<file path="config.mk">
export PLATFORM = asap7
export DESIGN_NAME = regbank_write_arbiter
export DESIGN_NICKNAME = d
export VERILOG_FILES = /design/src/rtl/regbank_pkg.sv /design/src/rtl/regbank_cell.sv /design/src/rtl/regbank_write_arbiter.sv
export SDC_FILE = /design/constraint.sdc
export NUM_CORES = 1
export LEC_CHECK = 0
export BUFFER_PORTS_ARGS = -buffer_cell BUFx2_ASAP7_75t_R
export CORE_UTILIZATION = 55
export CORNER = BC
export DETAILED_ROUTE_END_ITERATION = 10
export PLACE_DENSITY = 0.78
export SLEW_MARGIN = 15
export SYNTH_ARGS = -nofsm -noshare
export SYNTH_HDL_FRONTEND = slang
export SYNTH_SLANG_ARGS = --single-unit
</file>
<file path="constraint.sdc">
# times in ps, capacitances in fF
create_clock -name clk_in -period 410 [get_ports clk_in]
set_input_delay 20.5 -clock clk_in [delete_from_list [all_inputs] [get_ports clk_in]]
set_output_delay 20.5 -clock clk_in [all_outputs]
set_load 2 [all_outputs]
</file>
<file path="src/rtl/regbank_pkg.sv">
// Shared defaults and helper functions for the round-robin register-bank write arbiter.
package regbank_pkg;

  localparam int unsigned DEF_NUM_REQ = 4;
  localparam int unsigned DEF_DEPTH   = 8;
  localparam int unsigned DEF_WIDTH   = 8;
  localparam int unsigned MAX_REQ     = 32;
  localparam int unsigned MAX_DEPTH   = 64;

  // One-hot grant for the first valid requester at or after ptr, wrapping at n.
  function automatic logic [MAX_REQ-1:0] rr_grant(input logic [MAX_REQ-1:0] valid,
                                                   input int unsigned ptr,
                                                   input int unsigned n);
    logic [MAX_REQ-1:0] g;
    logic               found;
    int unsigned        idx;
    g     = '0;
    found = 1'b0;
    for (int unsigned k = 0; k < MAX_REQ; k++) begin
      if (k < n) begin
        idx = ptr + k;
        if (idx >= n) idx = idx - n;
        if (!found && (((valid >> idx) & MAX_REQ'(1)) != '0)) begin
          g     = MAX_REQ'(1) << idx;
          found = 1'b1;
        end
      end
    end
    return g;
  endfunction

  function automatic logic [MAX_DEPTH-1:0] onehot_ce(input logic [31:0] addr,
                                                     input int unsigned depth);
    logic [MAX_DEPTH-1:0] ce;
    ce = '0;
    if (addr < depth) ce = MAX_DEPTH'(1) << addr;
    return ce;
  endfunction

endpackage

</file>
<file path="src/rtl/regbank_cell.sv">
// One storage register of the bank: loads d_in when ce_in is high, async clear to zero.
module regbank_cell #(
  parameter int unsigned WIDTH = 8
) (
  input  logic             clk_in,
  input  logic             rst_n_in,
  input  logic             ce_in,
  input  logic [WIDTH-1:0] d_in,
  output logic [WIDTH-1:0] q_out
);

  logic [WIDTH-1:0] q_q;

  always_ff @(posedge clk_in or negedge rst_n_in) begin
    if (!rst_n_in) begin
      q_q <= '0;
    end else if (ce_in) begin
      q_q <= d_in;
    end
  end

  assign q_out = q_q;

endmodule

</file>
<file path="src/rtl/regbank_write_arbiter.sv">
// Round-robin arbiter granting NUM_REQ writers access to a shared bank of CE-controlled
// registers; the winning write is staged one cycle, then applied. Registered read port.
module regbank_write_arbiter
  import regbank_pkg::*;
#(
  parameter  int unsigned NUM_REQ = DEF_NUM_REQ,
  parameter  int unsigned DEPTH   = DEF_DEPTH,
  parameter  int unsigned WIDTH   = DEF_WIDTH,
  localparam int unsigned AW      = $clog2(DEPTH),
  localparam int unsigned IW      = $clog2(NUM_REQ)
) (
  input  logic                     clk_in,
  input  logic                     rst_n_in,
  input  logic [NUM_REQ-1:0]       req_valid_in,
  input  logic [NUM_REQ*AW-1:0]    req_addr_in,
  input  logic [NUM_REQ*WIDTH-1:0] req_data_in,
  output logic [NUM_REQ-1:0]       req_ready_out,
  input  logic [AW-1:0]            rd_addr_in,
  output logic [WIDTH-1:0]         rd_data_out,
  output logic                     grant_valid_out,
  output logic [IW-1:0]            grant_id_out,
  output logic                     err_out
);

  logic [NUM_REQ-1:0] grant;
  logic               accept;
  logic [IW-1:0]      win_idx;
  logic [AW-1:0]      win_addr;
  logic [WIDTH-1:0]   win_data;
  logic               win_oor;

  logic [IW-1:0]      ptr_q, ptr_d;
  logic [DEPTH-1:0]   ce_q, ce_d;
  logic [WIDTH-1:0]   wdata_q;
  logic               gv_q;
  logic [IW-1:0]      gid_q;
  logic               err_q;
  logic [WIDTH-1:0]   rd_q, rd_d;
  logic [WIDTH-1:0]   bank [DEPTH];

  // Grant is forced low during reset so nothing is accepted while the bank is cleared.
  always_comb begin
    grant = NUM_REQ'(rr_grant(MAX_REQ'(req_valid_in), 32'(ptr_q), NUM_REQ));
    if (!rst_n_in) grant = '0;
  end

  assign req_ready_out = grant;
  assign accept        = |grant;

  always_comb begin
    win_idx  = '0;
    win_addr = '0;
    win_data = '0;
    for (int unsigned i = 0; i < NUM_REQ; i++) begin
      if (grant[i]) begin
        win_idx  = IW'(i);
        win_addr = req_addr_in[i*AW +: AW];
        win_data = req_data_in[i*WIDTH +: WIDTH];
      end
    end
    win_oor = (32'(win_addr) >= DEPTH);

    ptr_d = ptr_q;
    if (accept) ptr_d = (win_idx == IW'(NUM_REQ - 1)) ? '0 : win_idx + IW'(1);

    ce_d = '0;
    if (accept) ce_d = DEPTH'(onehot_ce(32'(win_addr), DEPTH));
  end

  always_comb begin
    rd_d = '0;
    for (int unsigned k = 0; k < DEPTH; k++) begin
      if (32'(rd_addr_in) == k) rd_d = bank[k];
    end
  end

  always_ff @(posedge clk_in or negedge rst_n_in) begin
    if (!rst_n_in) begin
      ptr_q   <= '0;
      ce_q    <= '0;
      wdata_q <= '0;
      gv_q    <= 1'b0;
      gid_q   <= '0;
      err_q   <= 1'b0;
      rd_q    <= '0;
    end else begin
      ptr_q <= ptr_d;
      ce_q  <= ce_d;
      gv_q  <= accept;
      rd_q  <= rd_d;
      if (accept) begin
        wdata_q <= win_data;
        gid_q   <= win_idx;
        if (win_oor) err_q <= 1'b1;
      end
    end
  end

  for (genvar k = 0; k < DEPTH; k++) begin : g_bank
    regbank_cell #(
      .WIDTH(WIDTH)
    ) u_cell (
      .clk_in  (clk_in),
      .rst_n_in(rst_n_in),
      .ce_in   (ce_q[k]),
      .d_in    (wdata_q),
      .q_out   (bank[k])
    );
  end

  assign rd_data_out     = rd_q;
  assign grant_valid_out = gv_q;
  assign grant_id_out    = gid_q;
  assign err_out         = err_q;

endmodule

</file>
=== Word-level counts from Yosys, hierarchy flattened ===
Cells that the tools add are included.

* $add $sub $neg: 8
* Magnitude comparators: 4
* Equality and inequality tests: 8
* Shift operators: 9
* Multiplexer cells: 33
* Reductions and logical operators: 8

{| class="wikitable"
|+ Operators by type and width
! kind !! number
|-
| 32-bit 2-to-1 mux || 4
|-
| 1-bit by 32-bit << shifter with 4-bit output, first input constant || 4
|-
| 4-bit by 32-bit >> shifter with 1-bit output || 4
|-
| 8-bit 2-to-1 mux || 13
|-
| 4-bit 2-to-1 mux || 5
|-
| 3-bit == test, second input constant || 4
|-
| 3-bit 2-to-1 mux || 4
|-
| 3-bit by 3-bit subtractor with 4-bit output, second input constant || 3
|-
| 3-bit >= comparator, second input constant || 3
|-
| 1-bit by 3-bit << shifter with 8-bit output, first input constant || 1
|-
| 2-bit by 2-bit adder with 3-bit output, second input constant || 2
|-
| 3-bit by 2-bit == test with 1-bit output, second input constant || 2
|-
| 2-bit 2-to-1 mux || 3
|-
| 1-bit 2-to-1 mux || 4
|-
| 4-bit OR reduction || 1
|-
| 2-bit by 3-bit subtractor with 4-bit output, second input constant || 1
|-
| 2-bit by 1-bit adder with 3-bit output, second input constant || 1
|-
| 3-bit by 1-bit == test with 1-bit output, second input constant || 1
|-
| 2-bit by 3-bit >= comparator with 1-bit output, second input constant || 1
|-
| 1-bit logical AND || 3
|-
| 1-bit logical NOT || 3
|-
| 3-bit logical NOT || 1
|-
| 2-bit by 1-bit adder with 2-bit output, second input constant || 1
|-
| 2-bit == test, second input constant || 1
|}

* Register bits: 93
* Input port bits: 53

=== Longest topological paths before layout ===
Gate-level depths: netlist of run 1.

* Depth after elaboration: 20
* Depth in mapped cells: 9
* Mapped depth without buffers: 7

=== Modules after synthesis ===
From an unflattened synthesis of run 1, not the netlist that was laid out.

* Cells, all modules: 518
* Area, all modules: 72.900 um^2

{| class="wikitable"
|+ Modules (own cells, without submodules)
! module !! times used !! cells each !! area each (um^2) !! sequential area each (um^2)
|-
| regbank_cell || 8 || 35 || 5.278 || 3.033
|-
| regbank_write_arbiter || 1 || 238 || 30.676 || 10.993
|}

=== Worst setup path after synthesis of run 1 ===
Ideal clock, no wire load.

* Kind: register to register
* Start point: reg ptr_q[1]
* End point: reg wdata_q[4]
* Setup time: 5.3 ps
* Arrival: 203.5 ps
* Data required time: 404.7 ps
* Path slack: 201.2 ps
* Cell stages (with the launch flop): 9
* Path buffers: 1
* Period minus slack after synthesis: 208.8 ps
* Cells stage by stage: DFFASRHQNx1 > INVx1 > OA31x2 > AO21x2 > INVx5 > BUFx12f > AO222x2 > OR3x1 > OA21x2

{| class="wikitable"
|+ RTL lines
! what !! RTL line !! text
|-
| start: declaration || regbank_write_arbiter.sv:32 || <nowiki>logic [IW-1:0] ptr_q, ptr_d;</nowiki>
|-
| start signal: assignment || regbank_write_arbiter.sv:87 || <nowiki>ptr_q <= ptr_d;</nowiki>
|-
| parallel branches: the longest is 12 deep, another holds 3-bit by 3-bit subtractor with 4-bit output || n/a ||
|-
| 4-bit 2-to-1 mux (*) || regbank_pkg.sv:23 || <nowiki>if (!found && (((valid >> idx) & MAX_REQ'(1)) != '0)) begin</nowiki>
|-
| 4-bit 2-to-1 mux (*) || regbank_write_arbiter.sv:44 || <nowiki>if (!rst_n_in) grant = '0;</nowiki>
|-
| named net req_ready_out[2] || regbank_write_arbiter.sv:17 || <nowiki>output logic [NUM_REQ-1:0] req_ready_out,</nowiki>
|-
| 8-bit 2-to-1 mux (2 in a row) || regbank_write_arbiter.sv:55 || <nowiki>if (grant[i]) begin</nowiki>
|-
| end signal: assignment || regbank_write_arbiter.sv:92 || <nowiki>wdata_q <= win_data;</nowiki>
|-
| end: declaration || regbank_write_arbiter.sv:34 || <nowiki>logic [WIDTH-1:0] wdata_q;</nowiki>
|}

Mark *: on every way through the listed nets, which the timed path passes.
A chain may end at the register's enable or synchronous reset.

=== Final worst setup path of run 1 ===
* Start point: reg ptr_q[0]
* End point: out req_ready_out[0]

* Word-level cells in the longest chain between the ends: 14

{| class="wikitable"
|+ Ends and longest elaborated chain
! what !! RTL line
|-
| parallel branches: the longest is 12 deep, another holds 3-bit by 3-bit subtractor with 4-bit output || n/a
|-
| 4-bit 2-to-1 mux (*) || regbank_pkg.sv:23
|-
| 4-bit 2-to-1 mux (*) || regbank_write_arbiter.sv:44
|-
| end: declaration || regbank_write_arbiter.sv:17
|}

Mark *: on every way between the ends.

==> results of run 1 <==
## worst min-delay path by stage
stage                                             to  slack, ps                                   from  cells after the start
2_1_floorplan                      ce_q[0]$_DFF_PN0_          4                               rst_n_in                      0
3_3_place_gp   g_bank[6].u_cell.q_out[7]$_DFFE_PN0P_         46  g_bank[6].u_cell.q_out[7]$_DFFE_PN0P_                      2
3_5_place_dp   g_bank[2].u_cell.q_out[3]$_DFFE_PN0P_         47  g_bank[2].u_cell.q_out[3]$_DFFE_PN0P_                      2
4_1_cts                            ce_q[4]$_DFF_PN0_          2                         req_addr_in[0]                      3
5_1_grt                            ce_q[5]$_DFF_PN0_          2                         req_addr_in[1]                      3
6_report                           ce_q[2]$_DFF_PN0_          2                         req_addr_in[0]                      3
## cell families after synthesis
group | count (synthesis) | share of synthesized area [%]
other | 2 | 0.127
buffers and inverters | 63 | 6.19
AOI/OAI and AO/OA | 147 | 25.3
DFF | 93 | 51.1
and+or+nand+nor | 135 | 17.3
## stage by stage
| step | hold slack, ps | setup slack (ps) | total power [mW] |
|---|---|---|---|
| 2_1_floorplan | 3.60 | 201 | 1.26 |
| 4_1_cts | 1.53 | 161 | 1.59 |
| 3_3_place_gp | 45.9 | 178 | 1.33 |
| 6_report | 2.22 | 163 | 1.59 |
| 5_1_grt | 2.19 | 152 | 1.64 |
| 3_5_place_dp | 46.6 | 175 | 1.34 |
## flip-flops by register name, summed over array words and instances, names as in the netlist
register             count
rd_data_out              8
grant_valid_out          1
ce_q                     8
ptr_q                    2
g_bank.u_cell.q_out     64
grant_id_out             2
wdata_q                  8
## placed cells by master (no fill, tap or decap)
cell type,instances
DFFASRHQNx1,93
TIEHIx1,93
NAND2x1,83
OA21x2,74
BUFx2,71
INVx1,26
OR3x1,18
AO21x1,16
AND2x2,16
OAI22x1,10
BUFx4,9
AO221x1,8
AO222x2,8
AND3x1,7
OA22x2,6
OR2x2,5
INVx2,4
OAI21x1,4
OA222x2,3
OA211x2,3
AO22x1,3
AOI221x1,3
BUFx12,3
BUFx8,3
NOR2x1,2
AOI21x1,2
AO21x2,2
AND4x1,2
INVx3,2
AOI211x1,1
NAND3x1,1
AOI22x1,1
OA33x2,1
AO32x1,1
AND2x4,1
OA31x2,1
INVx5,1
TIELOx1,1
BUFx3,1
## power breakdown
group | switching, mW | leakage [nW] | total [mW] | internal [mW]
logic | 0.261 | 23.3 | 0.600 | 0.339
clock network | 0.112 | 1.88 | 0.247 | 0.136
registers | 0.156 | 11.0 | 0.739 | 0.583
## area by class of cell
| type | count | area share, % |
|---|---|---|
| flip-flops and latches | 93 | 44.0 |
| tie cells | 94 | 5.13 |
| well taps | 82 | 2.98 |
| repair buffers | 72 | 6.56 |
| multi-input cells | 282 | 36.7 |
| inverters | 32 | 1.93 |
| clock inverters | 1 | 0.0909 |
| clock buffers | 15 | 2.67 |
## layer usage
layer / track usage (%) / wire, um / vias to the layer above
M7: 0 / 0 / -
M2: 23.5 / 509 / 2626
M6: 0 / 0 / 0
M4: 3.21 / 135 / 52
M1: - / - / 1714
M3: 19.6 / 693 / 306
M5: 3.07 / 43 / 0
## worst max-delay path: cells and delay by family (launching register included)
kind / cells / cell delay (ps)
flip-flops: 1 / 63
buffers and inverters: 2 / 50
AND/OR/NAND/NOR: 1 / 19
AO/OA/AOI/OAI: 2 / 44
==> impl_metrics.yaml, run 1 <==
worst_setup_path:
  criticalPathCategory: "reg2out"
  worstPathCellList: "AOI211x1, AO221x1, NAND3x1, INVx2, BUFx2"
  cp_data_arrival_time_ps: 227
  rr_startpoint: "ptr_q[1]$_DFFE_PN0P_"
  r2r_cells: 6
  crit_path_end_kind: "output pin"
  cp-startpoint: "ptr_q[0]$_DFFE_PN0P_"
  crit_slowest_cell: "DFFASRHQNx1"
  cp_slowest_stage_delay_ps: 63
  r2r_setup_slack_ps: 176
  cp_max_fo: 15
  r2r_end: "wdata_q[7]$_DFFE_PN0P_"
  cp_data_required_time_ps: 390
  crit_path_start_kind: "flop"
  crit_path_end: "req_ready_out[0]"
floorplanning:
  fp.dieW_um: 13.2
  core-area_sq_um: 123
  initial_core_util_pct: 56.1
  die_area_sq_um: 174
  row_count: 41
  num_io_pins: 69
  die_height_um: 13.2
final_layout:
  fillCellCount: 669
  final_cells: 671
  syn2layout_area_growth_pct: 16.2
  layout-drive-gt1-share_pct: 36.3
  fin_util_pct: 65.1
  insertedDiodeCount: 0
  regArea_sq_um: 35.3
  fin_area_sq_um: 80.2
  fin_nets: 637
  multi_input_area_sq_um: 29.4
placed_design:
  place_area_sq_um: 77.7
  place_congestion: 0.568
  dp_hpwl_um: 998
  dp_cells: 651
  port_buffers: 67
timing:
  setup_viol: 0
  finalHoldViolCount: 0
  min_period_ps: 247
  max_freq_ghz: 4.04
  period_share_pct: 60.4
  slew_headroom_pct: 47.5
  tightestPinTransition_ps: 168
  slew_viol_final: 0
  fin_skew_ps: 3.23
  rsz0062_at_grt: "false"
  fin_tns_setup_ps: 0
power_and_ir_drop:
  irDropWorstVdd_mv: 8.79
  leakage_nw: 36.2
  power_density_nw_per_um2: 19800
clock_tree:
  htreeDepth: 3
  numCtsBuffers: 9
  cts.sinks: 93
  clock_path_buffers: 2
  ctsResizeCount: 0
  cts_tree: "done"
  insertion_delay_ps: 49
  path_clk_slew_ps: 20
  cts_hold_buf: 4
  cts_root_buf: "BUFx4"
  cts_setup_buffers: 0
routing:
  route.detailed.drc: 0
  first_pass_iters: 3
  wire_per_inst_um: 2.06
  drt-total-wl_mm: 1.38
  vias: 4698
  ant_nets: 0
  drt_iter0_markers: 162
  viasPerCell: 7.00
synth:
  avgSynthCellArea_sq_um: 0.157
  synth_top_cells_by_count: "DFFASRHQNx1, NAND2x1, OA21x2"
  ys_warn_count: 1
  yosysMostFrequentCell: "DFFASRHQNx1"
  ys_top_cells_by_area: "DFFASRHQNx1, OA21x2, NAND2x1, BUFx2, OR3x1"
  async_flop_share_pct: 100
  ys_types: 39
  synth_seq_area_share_pct: 51.1
  ys_seq_elements: 93
  synth_area_sq_um: 69.0
  yosysTopAreaCell: "DFFASRHQNx1"
  synthFlopType: "DFFASRHQNx1"
  synth_top_area_share_pct: 51.1
  syn_inst: 440
run:
  max_cap_violations: 0
global_routing:
  grt_max_degree: 61
  overflow: 0
  grtUsageTotal_pct: 10.0
  grt_pass1_wl_mm: 2.25
  grt_pass1_vias: 4416
worst_hold_path:
  holdCritPathClass: "in2reg"
status:
  outcome: "complete, no violations"
Note: power is estimated with default switching activity, not from simulation.
==> run 2: changes to the inputs <==
==> constraint.sdc (replaced) <==
# times in ps, capacitances in fF
create_clock -name clk_in -period 235 [get_ports clk_in]
set_input_delay 11.75 -clock clk_in [delete_from_list [all_inputs] [get_ports clk_in]]
set_output_delay 11.75 -clock clk_in [all_outputs]
set_load 2 [all_outputs]
==> run 2 against run 1 <==
Compared with the run above: utilization rose by 1.3 points; first-iteration DRC count fell by 2.5%; clock power rose by 47%; die area did not move; design area rose by 2.0%; critical path depth rose by 2; cell count rose by 3.7%; largest power group unchanged; critical path type is now reg2reg; global-route usage rose by 0.052 points; highest routed layer unchanged.
==> impl_metrics.yaml, run 2 (synthesis gave the netlist of run 1 again) <==
timing:
  min_period_ps: 226
  slew_viol_final: 0
  slew_headroom_pct: 29.0
  finalHoldViolCount: 0
  fin_skew_ps: 2.92
  max_freq_ghz: 4.43
  tightestPinTransition_ps: 227
  period_share_pct: 96.2
  setup_viol: 0
worst_setup_path:
  crit_slowest_cell: "DFFASRHQNx1"
  crit_path_start_kind: "flop"
  cp_data_required_time_ps: 268
  path_delay_family: "simple AND/OR/NAND/NOR gates"
  criticalPathCategory: "reg2reg"
  crit_top_cell: "AND4x1"
  worstPathCellList: "BUFx3, AND2x4, OA31x2, AO21x2, AND4x1, INVx3, AND4x1"
  crit_path_end_kind: "flop"
  path_buf_inv: 2
  cp_max_fo: 11
  cp_slowest_stage_delay_ps: 49
  cp_data_arrival_time_ps: 259
clock_tree:
  cts_root_buf: "BUFx4"
  cts_tree: "done"
  cts.sinks: 93
  htreeDepth: 3
  path_clk_slew_ps: 19
  insertion_delay_ps: 47
  clock_path_buffers: 2
  numCtsBuffers: 9
routing:
  viasPerCell: 6.82
  drt-total-wl_mm: 1.40
  wire_per_inst_um: 2.00
  drt_iter0_markers: 158
  ant_nets: 0
  route.detailed.drc: 0
  first_pass_iters: 4
  vias: 4749
power_and_ir_drop:
  irDropWorstVdd_mv: 18.8
  power_density_nw_per_um2: 33500
  leakage_nw: 37.2
final_layout:
  fin_nets: 662
  final_cells: 696
  layout-drive-gt1-share_pct: 38.9
  insertedDiodeCount: 0
  final_cell_mix: "DFFASRHQNx1, TIEHIx1, BUFx2"
  largest_reg_flops: 64
  syn2layout_area_growth_pct: 18.5
  fin_area_sq_um: 81.8
floorplanning:
  num_io_pins: 69
  die_height_um: 13.2
  die_area_sq_um: 174
  initial_core_util_pct: 56.1
  fp.dieW_um: 13.2
  core-area_sq_um: 123
  row_count: 41
placed_design:
  port_buffers: 67
  dp_cells: 656
  place_area_sq_um: 78.2
  dp_hpwl_um: 998
  place_congestion: 0.556
status:
  outcome: "complete, no violations"
global_routing:
  overflow: 0
  grtUsageTotal_pct: 10.0
  grt_pass1_wl_mm: 2.26
  grt_pass1_vias: 4569
  grt_max_degree: 90
run:
  max_cap_violations: 0
worst_hold_path:
  holdCritPathClass: "in2async"
==> run 2: cell count changes in the layout (fill, tap and decap cells not counted) <==
cell	previous run	this run
BUFx12	3	1
BUFx2	71	90
BUFx3	1	10
BUFx6f	0	1
BUFx8	3	2
INVx3	2	1
==> run 2: tightest hold or removal path, cell delays in order <==
cell and delay, ps:
BUFx2 10, BUFx2 11, BUFx2 19, BUFx6f 25
==> run 2: repair_timing <==
action,in CTS,in global routing
pin swaps,0,0
resized for setup,0,0
endpoints found under the hold margin,17,0
endpoints found under the setup margin,1,7
setup buffers,3,2
hold buffers,19,0
==> run 2: final cells by class <==
| cell class | count | area [sq um] |
|---|---|---|
| clock buffers | 16 | 1.79 |
| fillers | 664 | 41.3 |
| inverters | 32 | 1.55 |
| multi-input cells | 282 | 29.4 |
| flip-flops and latches | 93 | 35.3 |
| well taps | 82 | 2.39 |
| tie cells | 94 | 4.11 |
| repair buffers | 97 | 7.29 |
==> run 2: routing by layer <==
layer	wire, um	GRT usage, %	vias to the layer above
M1	-	-	1764
M2	497	22.7	2604
M3	705	20.5	329
M4	137	2.58	52
M5	55	3.75	0
M6	0	0	0
M7	0	0	-
==> run 2: final timing paths <==
kind | start | to | slack [ps] | cells past startpoint
worst max-delay path | ptr_q[0]$_DFFE_PN0P_ | ce_q[0]$_DFF_PN0_ | 9 | 7
worst min-delay path | rst_n_in | g_bank[1].u_cell.q_out[0]$_DFFE_PN0P_ | 2 | 4
worst max register to register | ptr_q[0]$_DFFE_PN0P_ | ce_q[0]$_DFF_PN0_ | 9 | 7
worst min register to register | g_bank[7].u_cell.q_out[1]$_DFFE_PN0P_ | g_bank[7].u_cell.q_out[1]$_DFFE_PN0P_ | 47 | 2
max in group asynchronous | rst_n_in | g_bank[5].u_cell.q_out[0]$_DFFE_PN0P_ | 150 | 4
min in group clk_in | req_valid_in[0] | ptr_q[0]$_DFFE_PN0P_ | 4 | 4
==> run 2: power breakdown <==
| part | internal, mW | total, mW | switching [mW] |
|---|---|---|---|
| registers | 1.02 | 1.28 | 0.266 |
| logic | 0.625 | 1.09 | 0.468 |
| clock network | 0.180 | 0.364 | 0.184 |
==> run 2: stage by stage <==
step	total power, mW	setup TNS (ps)	hold WS [ps]	setup slack [ps]	utilization, %
CTS	2.73	0	1.80	3.15	66.3
global route	2.83	-0.473	1.36	-0.473	66.4
detailed placement	2.35	0	16.3	10.0	63.5
global placement	2.33	0	16.4	13.6	63.5
floorplan	2.20	0	-5.15	26.2	-
finish	2.74	0	2.39	9.05	66.4
==> run 3: changes to the inputs <==
--- a/config.mk
+++ b/config.mk
@@ -5,7 +5,7 @@
 export SDC_FILE = /design/constraint.sdc
 export NUM_CORES = 1
 export LEC_CHECK = 0
-export BUFFER_PORTS_ARGS = -buffer_cell BUFx2_ASAP7_75t_R
+export BUFFER_PORTS_ARGS = -buffer_cell BUFx4_ASAP7_75t_R
 export CORE_UTILIZATION = 55
 export CORNER = BC
 export DETAILED_ROUTE_END_ITERATION = 10
==> run 3 against run 2 <==
Compared with the run above: power decreased by 0.54%; fmax decreased by 0.93%; critical path depth unchanged; sequential cell count unchanged; sequential share of layout area decreased by 0.62 points; wire length increased by 2.9%; design area increased by 1.5%; via count increased by 2.3%; register-to-register slack got worse by 2 ps; count of clock-buffer cells in the layout decreased by 2; cell count decreased by 1.0%; die area unchanged; critical endpoint is now ce_q[5]$_DFF_PN0_; largest power group unchanged.
==> impl_metrics.yaml, run 3 (synthesis gave the netlist of run 1 again) <==
timing:
  max_freq_ghz: 4.38
  setup_ws_ps: 6.92
  period_share_pct: 97.1
  setup_viol: 0
  fin_skew_ps: 2.78
  slew_headroom_pct: 41.5
  min_period_ps: 228
  slew_viol_final: 0
  tightestPinTransition_ps: 187
  finalHoldViolCount: 0
clock_tree:
  insertion_delay_ps: 48
  cts_tree: "done"
  numCtsBuffers: 9
  htreeDepth: 3
  clock_path_buffers: 2
  cts_root_buf: "BUFx4"
  cts.sinks: 93
  path_clk_slew_ps: 18
final_layout:
  fin_area_sq_um: 83.0
  insertedDiodeCount: 0
  layout-drive-gt1-share_pct: 38.4
  final_cell_mix: "DFFASRHQNx1, TIEHIx1, NAND2x1"
  fin_util_pct: 67.4
  largest_reg_flops: 64
  fin_nets: 656
  syn2layout_area_growth_pct: 20.2
  final_cells: 689
worst_setup_path:
  cp_data_arrival_time_ps: 263
  crit_path_start_kind: "flop"
  crit_path_end: "ce_q[5]$_DFF_PN0_"
  r2r_setup_slack_ps: 7
  cp-startpoint: "ptr_q[1]$_DFFE_PN0P_"
  rr_startpoint: "ptr_q[1]$_DFFE_PN0P_"
  r2r_cells: 7
  cp_data_required_time_ps: 270
  r2r_end: "ce_q[5]$_DFF_PN0_"
  criticalPathCategory: "reg2reg"
  crit_path_end_kind: "flop"
  cp_max_fo: 12
routing:
  viasPerCell: 7.05
  route.detailed.drc: 0
  wire_per_inst_um: 2.08
  drt-total-wl_mm: 1.44
  m4_length_um: 162
  drt_iter0_markers: 193
  m3_length_um: 718
  ant_nets: 0
  vias: 4858
  first_pass_iters: 4
  wl_m2_um: 497
power_and_ir_drop:
  power_density_nw_per_um2: 32900
  power_frac_comb_pct: 40.5
  leakage_nw: 38.8
  irDropWorstVdd_mv: 16.5
  power_mw: 2.73
  p_switching_mw: 0.920
  seq_power_share_pct: 47.3
  power.internal_mw: 1.81
  sw_frac_of_total_pct: 33.8
  p_clk_share_pct: 12.2
floorplanning:
  initial_core_util_pct: 56.1
  row_count: 41
  die_height_um: 13.2
  fp.dieW_um: 13.2
  die_area_sq_um: 174
  num_io_pins: 69
  core-area_sq_um: 123
global_routing:
  overflow: 0
  grt_pass1_vias: 4549
  grt_pass1_wl_mm: 2.28
  grt_max_degree: 90
  grtUsageTotal_pct: 10.3
placed_design:
  dp_hpwl_mm: 1.02
  place_area_sq_um: 80.0
  pre_cts_ws_ps: 8.96
  port_buffers: 67
  place_congestion: 0.585
  dp_cells: 654
status:
  outcome: "complete, no violations"
run:
  max_cap_violations: 0
worst_hold_path:
  holdCritPathClass: "in2async"
[run 3: cell types whose count changed in the layout (fill, tap and decap cells not counted), sizes merged]
cell	change
INV	+1
BUF	-8
[run 3: area by class of cell]
| type | count | area [sq um] |
|---|---|---|
| Inverter | 32 | 1.57 |
| Tie cell | 94 | 4.11 |
| Tap cell | 82 | 2.39 |
| Clock inverter | 1 | 0.0729 |
| Timing Repair Buffer | 91 | 8.73 |
| Fill cell | 647 | 40.2 |
| Sequential cell | 93 | 35.3 |
| Multi-Input combinational cell | 282 | 29.4 |
| Clock buffer | 14 | 1.44 |
[run 3: routing by layer]
layer / part of all wire [%] / GRT usage [%] / up-vias
M1: - / - / 1751
M5: 4.0 / 3.84 / 0
M4: 11 / 2.69 / 60
M2: 35 / 23.5 / 2693
M7: 0 / 0 / -
M3: 50 / 20.7 / 354
M6: 0 / 0 / 0
[run 3: metrics by stage]
step	setup TNS, ps	hold slack [ps]
after floorplan	0	-5.15
after global placement	0	21.6
after detailed placement	0	21.5
after CTS	0	2.14
after global routing	-0.347	1.83
final	0	3.77
[run 3: worst max-delay path, stage by stage (launching register included)]
cell and delay (ps):
DFFASRHQNx1 56, AO21x1 22, AO221x1 30, INVx2 21, AO22x1 27, AO221x1 23, AND3x1 21, BUFx2 14
[run 3: how the worst min path moves through the flow]
stage	cells after the start	start	to
finish	4	rst_n_in	ptr_q[1]$_DFFE_PN0P_
global route	4	rst_n_in	ptr_q[1]$_DFFE_PN0P_
CTS	4	rst_n_in	ptr_q[1]$_DFFE_PN0P_
detailed placement	1	rst_n_in	wdata_q[7]$_DFFE_PN0P_
global placement	1	rst_n_in	wdata_q[7]$_DFFE_PN0P_
floorplan	0	rst_n_in	ce_q[0]$_DFF_PN0_
[run 3: what timing repair did]
item	in CTS	in global routing
pin swaps	0	0
gates cloned	0	0
setup endpoints to repair	1	15
hold endpoints to repair	17	0
gates resized for setup	0	2
setup buffers	1	1
hold buffers	18	0
[run 3: power groups by stage]
| stage | Combinational [mW] | Clock (mW) | Sequential, mW |
|---|---|---|---|
| after global placement | 1.06 | 0 | 1.30 |
| after detailed placement | 1.07 | 0 | 1.31 |
| after floorplan | 0.997 | 0 | 1.21 |
| final | 1.11 | 0.333 | 1.29 |
| after global routing | 1.16 | 0.352 | 1.30 |
| after CTS | 1.10 | 0.336 | 1.29 |
